$ cat config.mk
export PLATFORM = ihp-sg13g2
export DESIGN_NAME = div_unit
export DESIGN_NICKNAME = d
export VERILOG_FILES = /design/src/rtl/div_pkg.sv /design/src/rtl/div_step.sv /design/src/rtl/div_unit.sv
export SDC_FILE = /design/constraint.sdc
export NUM_CORES = 1
export LEC_CHECK = 0
export BUFFER_PORTS_ARGS = -buffer_cell sg13g2_buf_2
export CAP_MARGIN = 0
export CORE_UTILIZATION = 25
export CTS_CLUSTER_SIZE = 4
export DETAILED_ROUTE_END_ITERATION = 7
export PLACE_DENSITY = 0.46
export SETUP_SLACK_MARGIN = 0.02
export SYNTH_ARGS = -nofsm -noshare
export SYNTH_HDL_FRONTEND = slang
export SYNTH_SLANG_ARGS = --single-unit
$ cat constraint.sdc
create_clock -name clk -period 2.2 [get_ports clk]
set_input_delay 0.66 -clock clk [delete_from_list [all_inputs] [get_ports clk]]
set_output_delay 0.66 -clock clk [all_outputs]
set_load 0.02 [all_outputs]
$ cat src/rtl/div_pkg.sv
// Shared types and sizing for the iterative divider.
package div_pkg;

  localparam int DIV_W     = 16;
  localparam int DIV_STEPS = 16;

  typedef enum logic [1:0] {
    IDLE = 2'd0,
    RUN  = 2'd1,
    FIN  = 2'd2
  } div_state_e;

  // Two's-complement negate when neg is set, pass through otherwise.
  function automatic logic [DIV_W-1:0] cond_neg(input logic [DIV_W-1:0] value,
                                                input logic             neg);
    cond_neg = neg ? (~value + {{(DIV_W-1){1'b0}}, 1'b1}) : value;
  endfunction

endpackage

$ cat src/rtl/div_step.sv
// One restoring-division step: shift in the next dividend bit, trial-subtract, select.
module div_step
  import div_pkg::*;
(
  input  logic [DIV_W:0]   rem_in,
  input  logic             dvnd_bit,
  input  logic [DIV_W-1:0] dvsr,
  output logic [DIV_W:0]   rem_out,
  output logic             q_bit
);

  logic [DIV_W:0] shifted;
  logic [DIV_W:0] trial;

  // A set top bit means the true shifted value exceeds 2^17, so the subtract
  // always succeeds and the wrapped 17-bit difference is still exact.
  always_comb begin
    shifted = {rem_in[DIV_W-1:0], dvnd_bit};
    trial   = shifted - {1'b0, dvsr};
    q_bit   = rem_in[DIV_W] | (shifted >= {1'b0, dvsr});
    rem_out = q_bit ? trial : shifted;
  end

endmodule

$ cat src/rtl/div_unit.sv
// Sequential 16-bit restoring divider, one quotient bit per cycle.
// Define DIV_SIGNED_EN to add the div_signed input and two's-complement mode.
module div_unit
  import div_pkg::*;
(
  input  logic             clk,
  input  logic             rst_n,
  input  logic             start,
  input  logic [DIV_W-1:0] dividend,
  input  logic [DIV_W-1:0] divisor,
`ifdef DIV_SIGNED_EN
  input  logic             div_signed,
`endif
  output logic             busy,
  output logic             done,
  output logic [DIV_W-1:0] quotient,
  output logic [DIV_W-1:0] remainder,
  output logic             div_zero
);

  localparam logic [4:0] LAST_STEP = 5'(DIV_STEPS - 1);
  localparam logic [4:0] FIX_STEP  = 5'(DIV_STEPS);

  div_state_e       state;
  logic [4:0]       step_cnt;
  logic [DIV_W:0]   rem;
  logic [DIV_W-1:0] q_work;
  logic [DIV_W-1:0] dvsr;

  logic [DIV_W:0]   rem_next;
  logic             q_bit;
  logic [DIV_W-1:0] q_next;

  logic [DIV_W-1:0] dvnd_mag;
  logic [DIV_W-1:0] dvsr_mag;
  logic             use_fixup;

`ifdef DIV_SIGNED_EN
  logic signed_op;
  logic neg_q;
  logic neg_r;

  always_comb begin
    dvnd_mag = cond_neg(dividend, div_signed & dividend[DIV_W-1]);
    dvsr_mag = cond_neg(divisor,  div_signed & divisor[DIV_W-1]);
  end

  assign use_fixup = signed_op;
`else
  assign dvnd_mag  = dividend;
  assign dvsr_mag  = divisor;
  assign use_fixup = 1'b0;
`endif

  div_step u_step (
    .rem_in   (rem),
    .dvnd_bit (q_work[DIV_W-1]),
    .dvsr     (dvsr),
    .rem_out  (rem_next),
    .q_bit    (q_bit)
  );

  assign q_next = {q_work[DIV_W-2:0], q_bit};
  assign busy   = (state == RUN);
  assign done   = (state == FIN);

  // q_work starts as the dividend and fills with quotient bits as it shifts out.
  always_ff @(posedge clk) begin
    if (!rst_n) begin
      state     <= IDLE;
      step_cnt  <= '0;
      rem       <= '0;
      q_work    <= '0;
      dvsr      <= '0;
      quotient  <= '0;
      remainder <= '0;
      div_zero  <= 1'b0;
`ifdef DIV_SIGNED_EN
      signed_op <= 1'b0;
      neg_q     <= 1'b0;
      neg_r     <= 1'b0;
`endif
    end else begin
      case (state)
        IDLE, FIN: begin
          state <= IDLE;
          if (start) begin
            step_cnt <= '0;
            rem      <= '0;
            q_work   <= dvnd_mag;
            dvsr     <= dvsr_mag;
            div_zero <= 1'b0;
`ifdef DIV_SIGNED_EN
            signed_op <= div_signed;
            neg_q     <= div_signed & (dividend[DIV_W-1] ^ divisor[DIV_W-1]);
            neg_r     <= div_signed & dividend[DIV_W-1];
`endif
            if (divisor == '0) begin
              state     <= FIN;
              quotient  <= '1;
              remainder <= dividend;
              div_zero  <= 1'b1;
            end else begin
              state <= RUN;
            end
          end
        end

        RUN: begin
          step_cnt <= step_cnt + 5'd1;
          if (step_cnt <= LAST_STEP) begin
            rem    <= rem_next;
            q_work <= q_next;
          end
          if (step_cnt == LAST_STEP && !use_fixup) begin
            state     <= FIN;
            quotient  <= q_next;
            remainder <= rem_next[DIV_W-1:0];
          end
`ifdef DIV_SIGNED_EN
          // Extra cycle restores signs on the magnitude results.
          if (step_cnt == FIX_STEP) begin
            state     <= FIN;
            quotient  <= cond_neg(q_work, neg_q);
            remainder <= cond_neg(rem[DIV_W-1:0], neg_r);
          end
`endif
        end

        default: state <= IDLE;
      endcase
    end
  end

endmodule

==> results_dict.tcl, run 1 <==
set metrics [dict create \
    crit_path_end_kind "flip-flop" \
    grt_first_pass_wirelength_um 35600 \
    final-instance-count-excl-fill 891 \
    slowest_stage "a221oi_1" \
    detail_route.vias_per_cell 5.62 \
    post-dp-hpwl_um 19200 \
    vias 5008 \
    die_w_um 234 \
    synth_flop_cell "dfrbpq_1" \
    status "complete, but fails checks" \
    maximum_capacitance_violations 0 \
    initial_core_util_pct 25.3 \
    critPathKind "flip-flop to flip-flop" \
    grt_setup_unrepaired "no" \
    ys_seq_area_share_pct 44.3 \
    postCtsResizedCells 0 \
    cts_inserted_buffers 17 \
    final_gp_congestion 0.494 \
    cts_max_level 4 \
    final-max-slew-violation-count 0 \
    initial_antenna_violation_count 0 \
    post_drt_wl_per_cell_um 26.4 \
    actual_slew_at_the_worst_max_slew_pin_ns 0.303 \
    final_min_period_over_clock_period_pct 91.2 \
    crit_required_ns 2.38 \
    final.fill_count 2687 \
    timing.hold.worst.class "flip-flop to flip-flop" \
    timing.critical_path.arrival_ns 2.19 \
    io_pins 70 \
    timing.critical_path.fanout_max 8 \
    drt_iter0_drc 186 \
    nNetsFinal 921 \
    antenna-diode-count 0 \
    cts_sinks 89 \
    crit_path_frequent_cell "o21ai_1" \
    first_pass_iters 5 \
    first_global_vias 5346 \
    floorplan.rows 52 \
    cp_cell_sequence "inv_1 > nand2_1 > a221oi_1 > o21ai_1 > o21ai_1 > a21o_2 > buf_1 > and3_2 > buf_8 > nor3_1 > nor3_1 > buf_2 > o21ai_1" \
    core_mm2 0.0390 \
    holdWs_ns 0.282 \
    grt_max_degree 17 \
    insertion_delay_ns 0.30 \
    timing.slew.headroom_pct 87.9 \
    drtAntennaViolNets 0 \
    finalHoldViolations 0 \
    chipHeight_um 234 \
    final.setup_skew_ns 0.00773 \
    synth_instances 686 \
    total_overflow_reported_by_the_global_router 0 \
    portBuffers 69 \
    syn2layout_area_growth_pct 21.8 \
    dpl_cells 866 \
    cts_tree "done" \
    max-vdd-ir-drop_mv 17.6 \
    yosys_register_bits 89 \
    netlist_top_cells_area "dfrbpq_1, o21ai_1, nand2_1, a21oi_1, nor2_1" \
    maxClockFrequency_mhz 498 \
    synth_cell_type_count 38 \
    cts.reportedPaths.clkPinSlew_ns 0.03 \
    root_buffer "buf_8" \
    report.final.setup_viol 0 \
    synth_largest_type_area_fraction_pct 44.3 \
    synth.yosys.warnings 1 \
    drcViolationCount 0 \
    cts_hold_repair.buffers 0 \
    worst_path_largest_cell_delay_ns 0.27 \
    totalWireLength_um 23500 \
    synth_top_cells_by_count "nand2_1, o21ai_1, dfrbpq_1" \
    fanout_violations 1 \
    cts_post_setup_buffers_inserted 0 \
    power_density_mw_per_mm2 411 \
    yosys.area.top_type "dfrbpq_1" \
    post_synth.cell_area_avg_um2 14.4 \
    cts_buffer_depth 2 \
    synth.cell_area_mm2 0.00985 \
    power_leakage_nw 1720 \
    failing_checks "max-fanout violations" \
    die_area_mm2 0.0545 \
    synthMostInstantiatedCell "nand2_1" \
    grt_usage_pct 5.79 \
    start_kind "flip-flop" \
    min_period_ns 2.01 \
    layout_cell_share_with_drive_strength_beyond_1_pct 13.2 \
    tap_cells 0 \
]
power breakdown:
| part | internal (mW) | switching, mW |
|---|---|---|
| clock network | 1.10 | 0.535 |
| logic | 0.370 | 0.545 |
| registers | 2.32 | 0.0609 |
| total | 3.79 | 1.14 |
worst max-delay path: cells and delay by family (launching register included):
family	cells	cell delay [ns]
compound gates	5	0.67
buf+inv	4	0.47
flops	1	0.25
simple gates	4	0.49
state kept, by name (all words and copies together) (netlist names):
signal / cells
q_work: 16
step_cnt: 5
div_zero: 1
rem: 17
remainder: 16
quotient: 16
state: 2
dvsr: 16
kinds of logic (layout without fill, tap and decap cells):
family | Yosys count | after routing | synth area share (%)
flops | 89 | 89 | 44.3
buf+inv | 86 | 203 | 7.29
compound gates | 190 | 190 | 18.8
xor+xnor | 27 | 27 | 3.98
mux | 5 | 5 | 0.921
other cells | 1 | 89 | 0.0737
simple gates | 288 | 288 | 24.7
path summary, 6_finish.rpt:
path | startpoint | to | slack, ns | cells past startpoint
worst min-delay path | remainder[2] | remainder[2] | 0.28 | 2
worst min register to register | remainder[2] | remainder[2] | 0.28 | 2
worst max register to register | rem[5] | remainder[10] | 0.19 | 13
worst max-delay path | rem[5] | remainder[10] | 0.19 | 13
per-layer routing:
layer | vias up | wire [um] | GRT usage [%]
Metal2 | 2241 | 11300 | 12.6
Metal4 | 2 | 341 | 0
Metal5 | - | 11 | 0
Metal3 | 56 | 11900 | 10.7
Metal1 | 2709 | - | -
per-stage QoR:
stage / power, mW / utilization [%] / instance area (um2) / setup TNS [ns] / setup WS, ns
floorplan: 3.07 / - / 10500 / 0 / 0.341
global placement: 3.32 / 28.7 / 11200 / 0 / 0.00727
detailed placement: 3.32 / 28.7 / 11200 / -0.176 / -0.0404
CTS: 4.98 / 30.8 / 12000 / 0 / 0.207
global route: 5.14 / 30.8 / 12000 / 0 / 0.0265
finish: 4.93 / 30.8 / 12000 / 0 / 0.193
cell usage in the layout, fill, tap and decap left out, drive strengths merged:
| cell type | n |
|---|---|
| a21oi | 74 |
| a22oi | 6 |
| and2 | 7 |
| nand4 | 8 |
| dfrbpq | 89 |
| buf | 161 |
| xor2 | 9 |
| or2 | 4 |
| nor2b | 17 |
| nand3 | 25 |
| nor4 | 9 |
| or3 | 1 |
| mux2 | 5 |
| nand3b | 5 |
| xnor2 | 18 |
| nor3 | 20 |
| tiehi | 89 |
| a221oi | 13 |
| and3 | 4 |
| nand2 | 114 |
| inv | 42 |
| o21ai | 90 |
| nand2b | 21 |
| nor2 | 53 |
| a21o | 7 |
layout make-up:
cell class | instances | area (um2) | share of cell area [%]
Timing Repair Buffer | 144 | 1240 | 10.4
Clock buffer | 17 | 749 | 6.25
Inverter | 35 | 192 | 1.60
Clock inverter | 7 | 38.1 | 0.318
Sequential cell | 89 | 4360 | 36.4
Tie cell | 89 | 646 | 5.39
Multi-Input combinational cell | 510 | 4760 | 39.7
(Power assumes the default switching activity.)
==> run 2, diff against run 1 <==
--- a/config.mk
+++ b/config.mk
@@ -5,6 +5,7 @@
 export SDC_FILE = /design/constraint.sdc
 export NUM_CORES = 1
 export LEC_CHECK = 0
+export ABC_AREA = 1
 export BUFFER_PORTS_ARGS = -buffer_cell sg13g2_buf_2
 export CAP_MARGIN = 0
 export CORE_UTILIZATION = 25
==> constraint.sdc (replaced) <==
create_clock -name clk -period 2.2 [get_ports clk]
set_input_delay 0.22 -clock clk [delete_from_list [all_inputs] [get_ports clk]]
set_output_delay 0.22 -clock clk [all_outputs]
set_load 0.02 [all_outputs]
==> run 2 against run 1 <==
The run ends with max-fanout violations, negative setup slack unresolved; synthesized cell count fell by 12%; sequential share of layout area up 2.3 points; synthesized area is 11% lower; via count is 13% lower; largest power group unchanged; highest routed layer is now Metal4.
==> results_dict.tcl, run 2 <==
set metrics [dict create \
    drt_iter0_drc 139 \
    syn2layout_area_growth_pct 29.3 \
    post-route-cell-area_mm2 0.0113 \
    die_w_um 222 \
    initial_antenna_violation_count 0 \
    failing_checks "max-fanout violations, negative setup slack" \
    crit_required_ns 2.38 \
    final-max-slew-violation-count 0 \
    synth_flop_cell "dfrbpq_1" \
    vias 4339 \
    final_gp_congestion 0.484 \
    chipHeight_um 222 \
    cts_hold_repair.buffers 0 \
    crit_path_frequent_cell "nand2_2" \
    final_util_pct 32.7 \
    initial_core_util_pct 25.3 \
    grt_usage_pct 5.43 \
    synth_instances 601 \
    timing.critical_path.fanout_max 2 \
    actual_slew_at_the_worst_max_slew_pin_ns 0.349 \
    worst_path_largest_cell_delay_ns 0.19 \
    tap_cells 0 \
    core_mm2 0.0345 \
    power_density_mw_per_mm2 427 \
    min_period_ns 2.24 \
    io_pins 70 \
    report.final.setup_viol 10 \
    total_overflow_reported_by_the_global_router 0 \
    layout.cells.most_common_list "o21ai_1, buf_1, tiehi" \
    totalWireLength_um 19700 \
    synth_cell_type_count 28 \
    cts_inserted_buffers 17 \
    die_area_mm2 0.0493 \
    drtAntennaViolNets 0 \
    synth_top_cells_by_count "o21ai_1, dfrbpq_1, nor2_1" \
    floorplan.rows 49 \
    antenna-diode-count 0 \
    status "complete, but fails checks" \
    first_global_vias 4598 \
    fanout_violations 1 \
    reg2regPathDepth 31 \
    min_from "divisor[10]" \
    cts_max_level 4 \
    nNetsFinal 881 \
    netlist_top_cells_area "dfrbpq_1, o21ai_1, nor2_1, a21oi_1, nand2_1" \
    number_of_flip_flops_under_the_largest_register_name 17 \
    yosys.area.top_type "dfrbpq_1" \
    detail_route.vias_per_cell 5.10 \
    slowest_stage "dfrbpq_2" \
    final_min_period_over_clock_period_pct 102 \
    timing.critical_path.arrival_ns 2.41 \
    synth_largest_type_area_fraction_pct 49.9 \
    finalHoldViolations 0 \
    maximum_capacitance_violations 0 \
    layout_commonest_cell "o21ai_1" \
    cts.reportedPaths.clkPinSlew_ns 0.03 \
    final.setup_skew_ns 0.00264 \
    largest-register "rem" \
    dpl-instance-area_mm2 0.0101 \
    portBuffers 69 \
    critPathKind "flip-flop to flip-flop" \
    max-vdd-ir-drop_mv 3.57 \
    post_drt_wl_per_cell_um 23.1 \
    synth.yosys.warnings 1 \
    cts_sinks 89 \
    synth.cell_area_mm2 0.00874 \
    insertion_delay_ns 0.30 \
    timing.hold.worst.class "primary input to flip-flop" \
    maxClockFrequency_mhz 447 \
    worst_r2r_endpoint "rem[16]" \
    preCtsSetupSlack_ns -0.0523 \
    start_kind "flip-flop" \
    grt_max_degree 17 \
    grt_setup_unrepaired "yes" \
    post-dp-hpwl_um 15500 \
    worst_slack_ns -0.0358 \
    crit_path_end_kind "flip-flop" \
    drcViolationCount 0 \
    cts_tree "done" \
    timing.slew.headroom_pct 86.1 \
    power_leakage_nw 1490 \
    worst_r2r_startpoint "dvsr[1]" \
    yosys_register_bits 89 \
    worstHoldEndpoint "dvsr[10]" \
    ys_seq_area_share_pct 49.9 \
    setup_total_negative_slack_ns -0.159 \
    grt_first_pass_wirelength_um 29900 \
    cts_buffer_depth 2 \
    min_delay_path_depth 3 \
    layout_cell_share_with_drive_strength_beyond_1_pct 16.0 \
    first_pass_iters 4 \
    r2r_slack_ns -0.04 \
    post_synth.cell_area_avg_um2 14.5 \
    root_buffer "buf_8" \
    synthMostInstantiatedCell "o21ai_1" \
]
run 2: changes by cell type in the layout (fill, tap and decap cells not counted), sizes merged, moves of 6 or more:
| cell | delta |
|---|---|
| inv | +37 |
| o21ai | +16 |
| a21o | -7 |
| nand2 | -28 |
| nor2b | -6 |
| nor3 | -20 |
| nand4 | -7 |
| nand3 | -14 |
| buf | +25 |
| a21oi | -18 |
| nand2b | -12 |
| nor2 | +34 |
run 2: worst max-delay path, delay by kind of cell (launching register included):
family | cells | cell delay, ns
buffers and inverters | 8 | 0.55
AO/OA/AOI/OAI | 2 | 0.21
AND/OR/NAND/NOR | 21 | 1.17
flip-flops | 1 | 0.19
run 2: layout make-up:
class,instances,area [um2]
clock inverters,7,38.1
repair buffers,169,1400
tie cells,89,646
clock buffers,17,749
multi-input cells,408,3680
flip-flops and latches,89,4370
fillers,2351,23200
inverters,72,410
run 2: what timing repair did:
| item | 4_1_cts | 5_1_grt |
|---|---|---|
| resized for setup | 2 | 16 |
| gates cloned | 0 | 0 |
| setup endpoints to repair | 21 | 34 |
| setup buffers | 29 | 31 |
| pin swaps | 4 | 27 |
run 2: power by group:
part / internal, mW / switching [mW]
clock network: 1.10 / 0.531
logic: 0.305 / 0.452
registers: 2.37 / 0.0633
total: 3.77 / 1.05
run 2: metal layers:
| layer | GRT usage (%) | wire length (um) |
|---|---|---|
| Metal2 | 13.1 | 10700 |
| Metal3 | 8.99 | 8610 |
| Metal4 | 0 | 404 |
| Metal5 | 0 | 0 |
run 2: logic make-up (layout without fill, tap and decap cells):
kind of cell | Yosys count | after routing | share of synthesized area, %
other | 1 | 89 | 0.0831
AO/OA/AOI/OAI | 173 | 173 | 18.5
XOR/XNOR | 21 | 21 | 3.49
flip-flops | 89 | 89 | 49.9
AND/OR/NAND/NOR | 214 | 214 | 19.8
buffers and inverters | 103 | 265 | 8.20
run 2: how the worst max path moves through the flow:
stage / startpoint / to
after CTS: dvsr[1] / remainder[7]
after global placement: rem[0] / remainder[7]
final: dvsr[1] / rem[16]
after detailed placement: rem[0] / remainder[7]
after floorplan: dvsr[0] / remainder[13]
after global routing: dvsr[1] / rem[3]
run 2: stage by stage:
step	hold WS, ns	std cells	total power, mW
3_5_place_dp	0.294	784	3.14
2_1_floorplan	0.277	689	2.92
6_report	0.0928	851	4.82
5_1_grt	0.0746	851	5.04
4_1_cts	0.0767	837	4.83
3_3_place_gp	0.300	784	3.14
==> run 3, diff against run 2 <==
--- a/config.mk
+++ b/config.mk
@@ -8,6 +8,7 @@
 export ABC_AREA = 1
 export BUFFER_PORTS_ARGS = -buffer_cell sg13g2_buf_2
 export CAP_MARGIN = 0
+export CORE_MARGIN = 24
 export CORE_UTILIZATION = 25
 export CTS_CLUSTER_SIZE = 4
 export DETAILED_ROUTE_END_ITERATION = 7
==> run 3 against run 2 <==
The flow still finishes with violations (max-fanout violations, negative setup slack); flip-flop and latch count is the same; combinational power rose by 9.5%; sequential power about the same; final cell count increased by 1.8%; via count increased by 1.3%; count of clock-buffer cells in the layout is the same; die area grew 12%; critical path depth down 2; register-to-register slack is essentially flat; largest power group unchanged; power rose by 1.5%; hold slack got worse by 0.010 ns; global-route usage fell by 0.38 points.
==> results_dict.tcl, run 3 (synthesis gave the netlist of run 2 again) <==
set metrics [dict create \
    tap_cells 0 \
    top_family_by_delay_on_critical_path "simple AND/OR/NAND/NOR gates" \
    maxClockFrequency_mhz 449 \
    switchingPower_mw 1.07 \
    cts_buffer_depth 2 \
    layout.cells.most_common_list "o21ai_1, buf_1, tiehi" \
    fin_total_pwr_mw 4.89 \
    max-vdd-ir-drop_mv 4.59 \
    final.setup_skew_ns 0.0142 \
    int_pwr_mw 3.82 \
    p_clk_share_pct 33.4 \
    finalHoldViolations 0 \
    cts_inserted_buffers 17 \
    final_gp_congestion 0.508 \
    final_min_period_over_clock_period_pct 101 \
    timing.critical_path.fanout_max 2 \
    power.switching_fraction_pct 21.9 \
    insertion_delay_ns 0.31 \
    io_pins 70 \
    regArea_mm2 0.00437 \
    drtAntennaViolNets 0 \
    r2r_slack_ns -0.03 \
    cts.reportedPaths.clkPinSlew_ns 0.03 \
    cts_tree "done" \
    status "complete, but fails checks" \
    timing.slew.headroom_pct 82.3 \
    cts_max_level 4 \
    worst_slack_ns -0.0261 \
    cts_hold_repair.buffers 0 \
    floorplan.rows 48 \
    first_global_vias 4705 \
    pwr-share-comb_pct 16.9 \
    die_area_mm2 0.0552 \
    timing.critical_path.arrival_ns 2.41 \
    layout_cell_share_with_drive_strength_beyond_1_pct 15.7 \
    crit_path_frequent_cell "buf_1" \
    totalWireLength_um 20300 \
    actual_slew_at_the_worst_max_slew_pin_ns 0.444 \
    grt_first_pass_wirelength_um 31100 \
    root_buffer "buf_8" \
    power_density_mw_per_mm2 425 \
    grt_max_degree 17 \
    timing.hold.worst.class "primary input to flip-flop" \
    post-dp-hpwl_um 15800 \
    initial_core_util_pct 25.8 \
    grt_setup_unrepaired "yes" \
    total_overflow_reported_by_the_global_router 0 \
    power_leakage_nw 1450 \
    core_mm2 0.0339 \
    failing_checks "max-fanout violations, negative setup slack" \
    final.fill_count 2276 \
    vias 4394 \
    drt_iter0_drc 161 \
    drcViolationCount 0 \
    die_w_um 235 \
    first_pass_iters 4 \
    crit_required_ns 2.39 \
    antenna-diode-count 0 \
    worst_path_largest_cell_delay_ns 0.19 \
    cts_sinks 89 \
    largest-register "rem" \
    min_period_ns 2.23 \
    syn2layout_area_growth_pct 31.6 \
    number_of_flip_flops_under_the_largest_register_name 17 \
    preCtsSetupSlack_ns -0.0544 \
    crit_path_end_kind "flip-flop" \
    initial_antenna_violation_count 0 \
    maximum_capacitance_violations 0 \
    post_drt_wl_per_cell_um 23.5 \
    portBuffers 69 \
    layout_commonest_cell "o21ai_1" \
    report.final.setup_viol 1 \
    slowest_stage "dfrbpq_2" \
    critPathKind "flip-flop to flip-flop" \
    detail_route.vias_per_cell 5.07 \
    fanout_violations 1 \
    final-max-slew-violation-count 0 \
    crit_buf_inv 11 \
    grt_usage_pct 5.05 \
    start_kind "flip-flop" \
    multi_input_comb_area_mm2 0.00367 \
    chipHeight_um 235 \
    power.sequential.fraction_pct 49.7 \
    nNetsFinal 896 \
]
run 3: power groups by stage:
stage	sequential (mW)	clock, mW	combinational (mW)
after floorplan	2.46	0	0.460
after global placement	2.45	0	0.700
after detailed placement	2.45	0	0.695
after CTS	2.43	1.68	0.751
after global routing	2.44	1.74	0.935
final	2.43	1.63	0.829
run 3: final timing paths:
path                      from             to  cells after the start
setup / recovery       dvsr[0]  remainder[11]                     29
hold / removal     divisor[11]       dvsr[11]                      3
setup reg to reg       dvsr[0]  remainder[11]                     29
hold reg to reg   quotient[13]   quotient[13]                      2
run 3: what timing repair did:
| action | in CTS | in global routing |
|---|---|---|
| setup endpoints to repair | 30 | 34 |
| setup buffers | 35 | 33 |
| gates resized for setup | 5 | 13 |
| pin swaps | 9 | 20 |
run 3: final cells by class:
cell class              count  area share, %
flip-flops and latches     89           38.0
repair buffers            184           14.1
inverters                  72           3.55
tie cells                  89           5.62
clock inverters             7          0.331
clock buffers              17           6.52
multi-input cells         408           31.9
run 3: worst register-to-register path, delay by kind of cell, from the launching register on:
kind / cells / stage delay [ns]
AND/OR/NAND/NOR: 15 / 0.87
buffers and inverters: 11 / 0.70
AO/OA/AOI/OAI: 2 / 0.31
flip-flops: 1 / 0.19
XOR/XNOR: 1 / 0.06
run 3: per-layer routing:
layer	vias to the layer above	wire length (um)	global-route usage [%]
Metal5	-	9	0
Metal4	2	197	0
Metal1	2453	-	-
Metal3	34	8930	8.35
Metal2	1905	11200	12.2
run 3: per-stage QoR:
stage               util (%)  std cells  instance area [um2]  hold slack [ns]  setup TNS [ns]
detailed placement      30.1        785                10200            0.295          -0.218
global route            33.9        866                11500           0.0302           -3.74
floorplan                  -        689                 9380            0.277               0
CTS                     33.2        843                11200           0.0682               0
finish                  33.9        866                11500           0.0827         -0.0261
global placement        30.1        785                10200            0.298         -0.0127
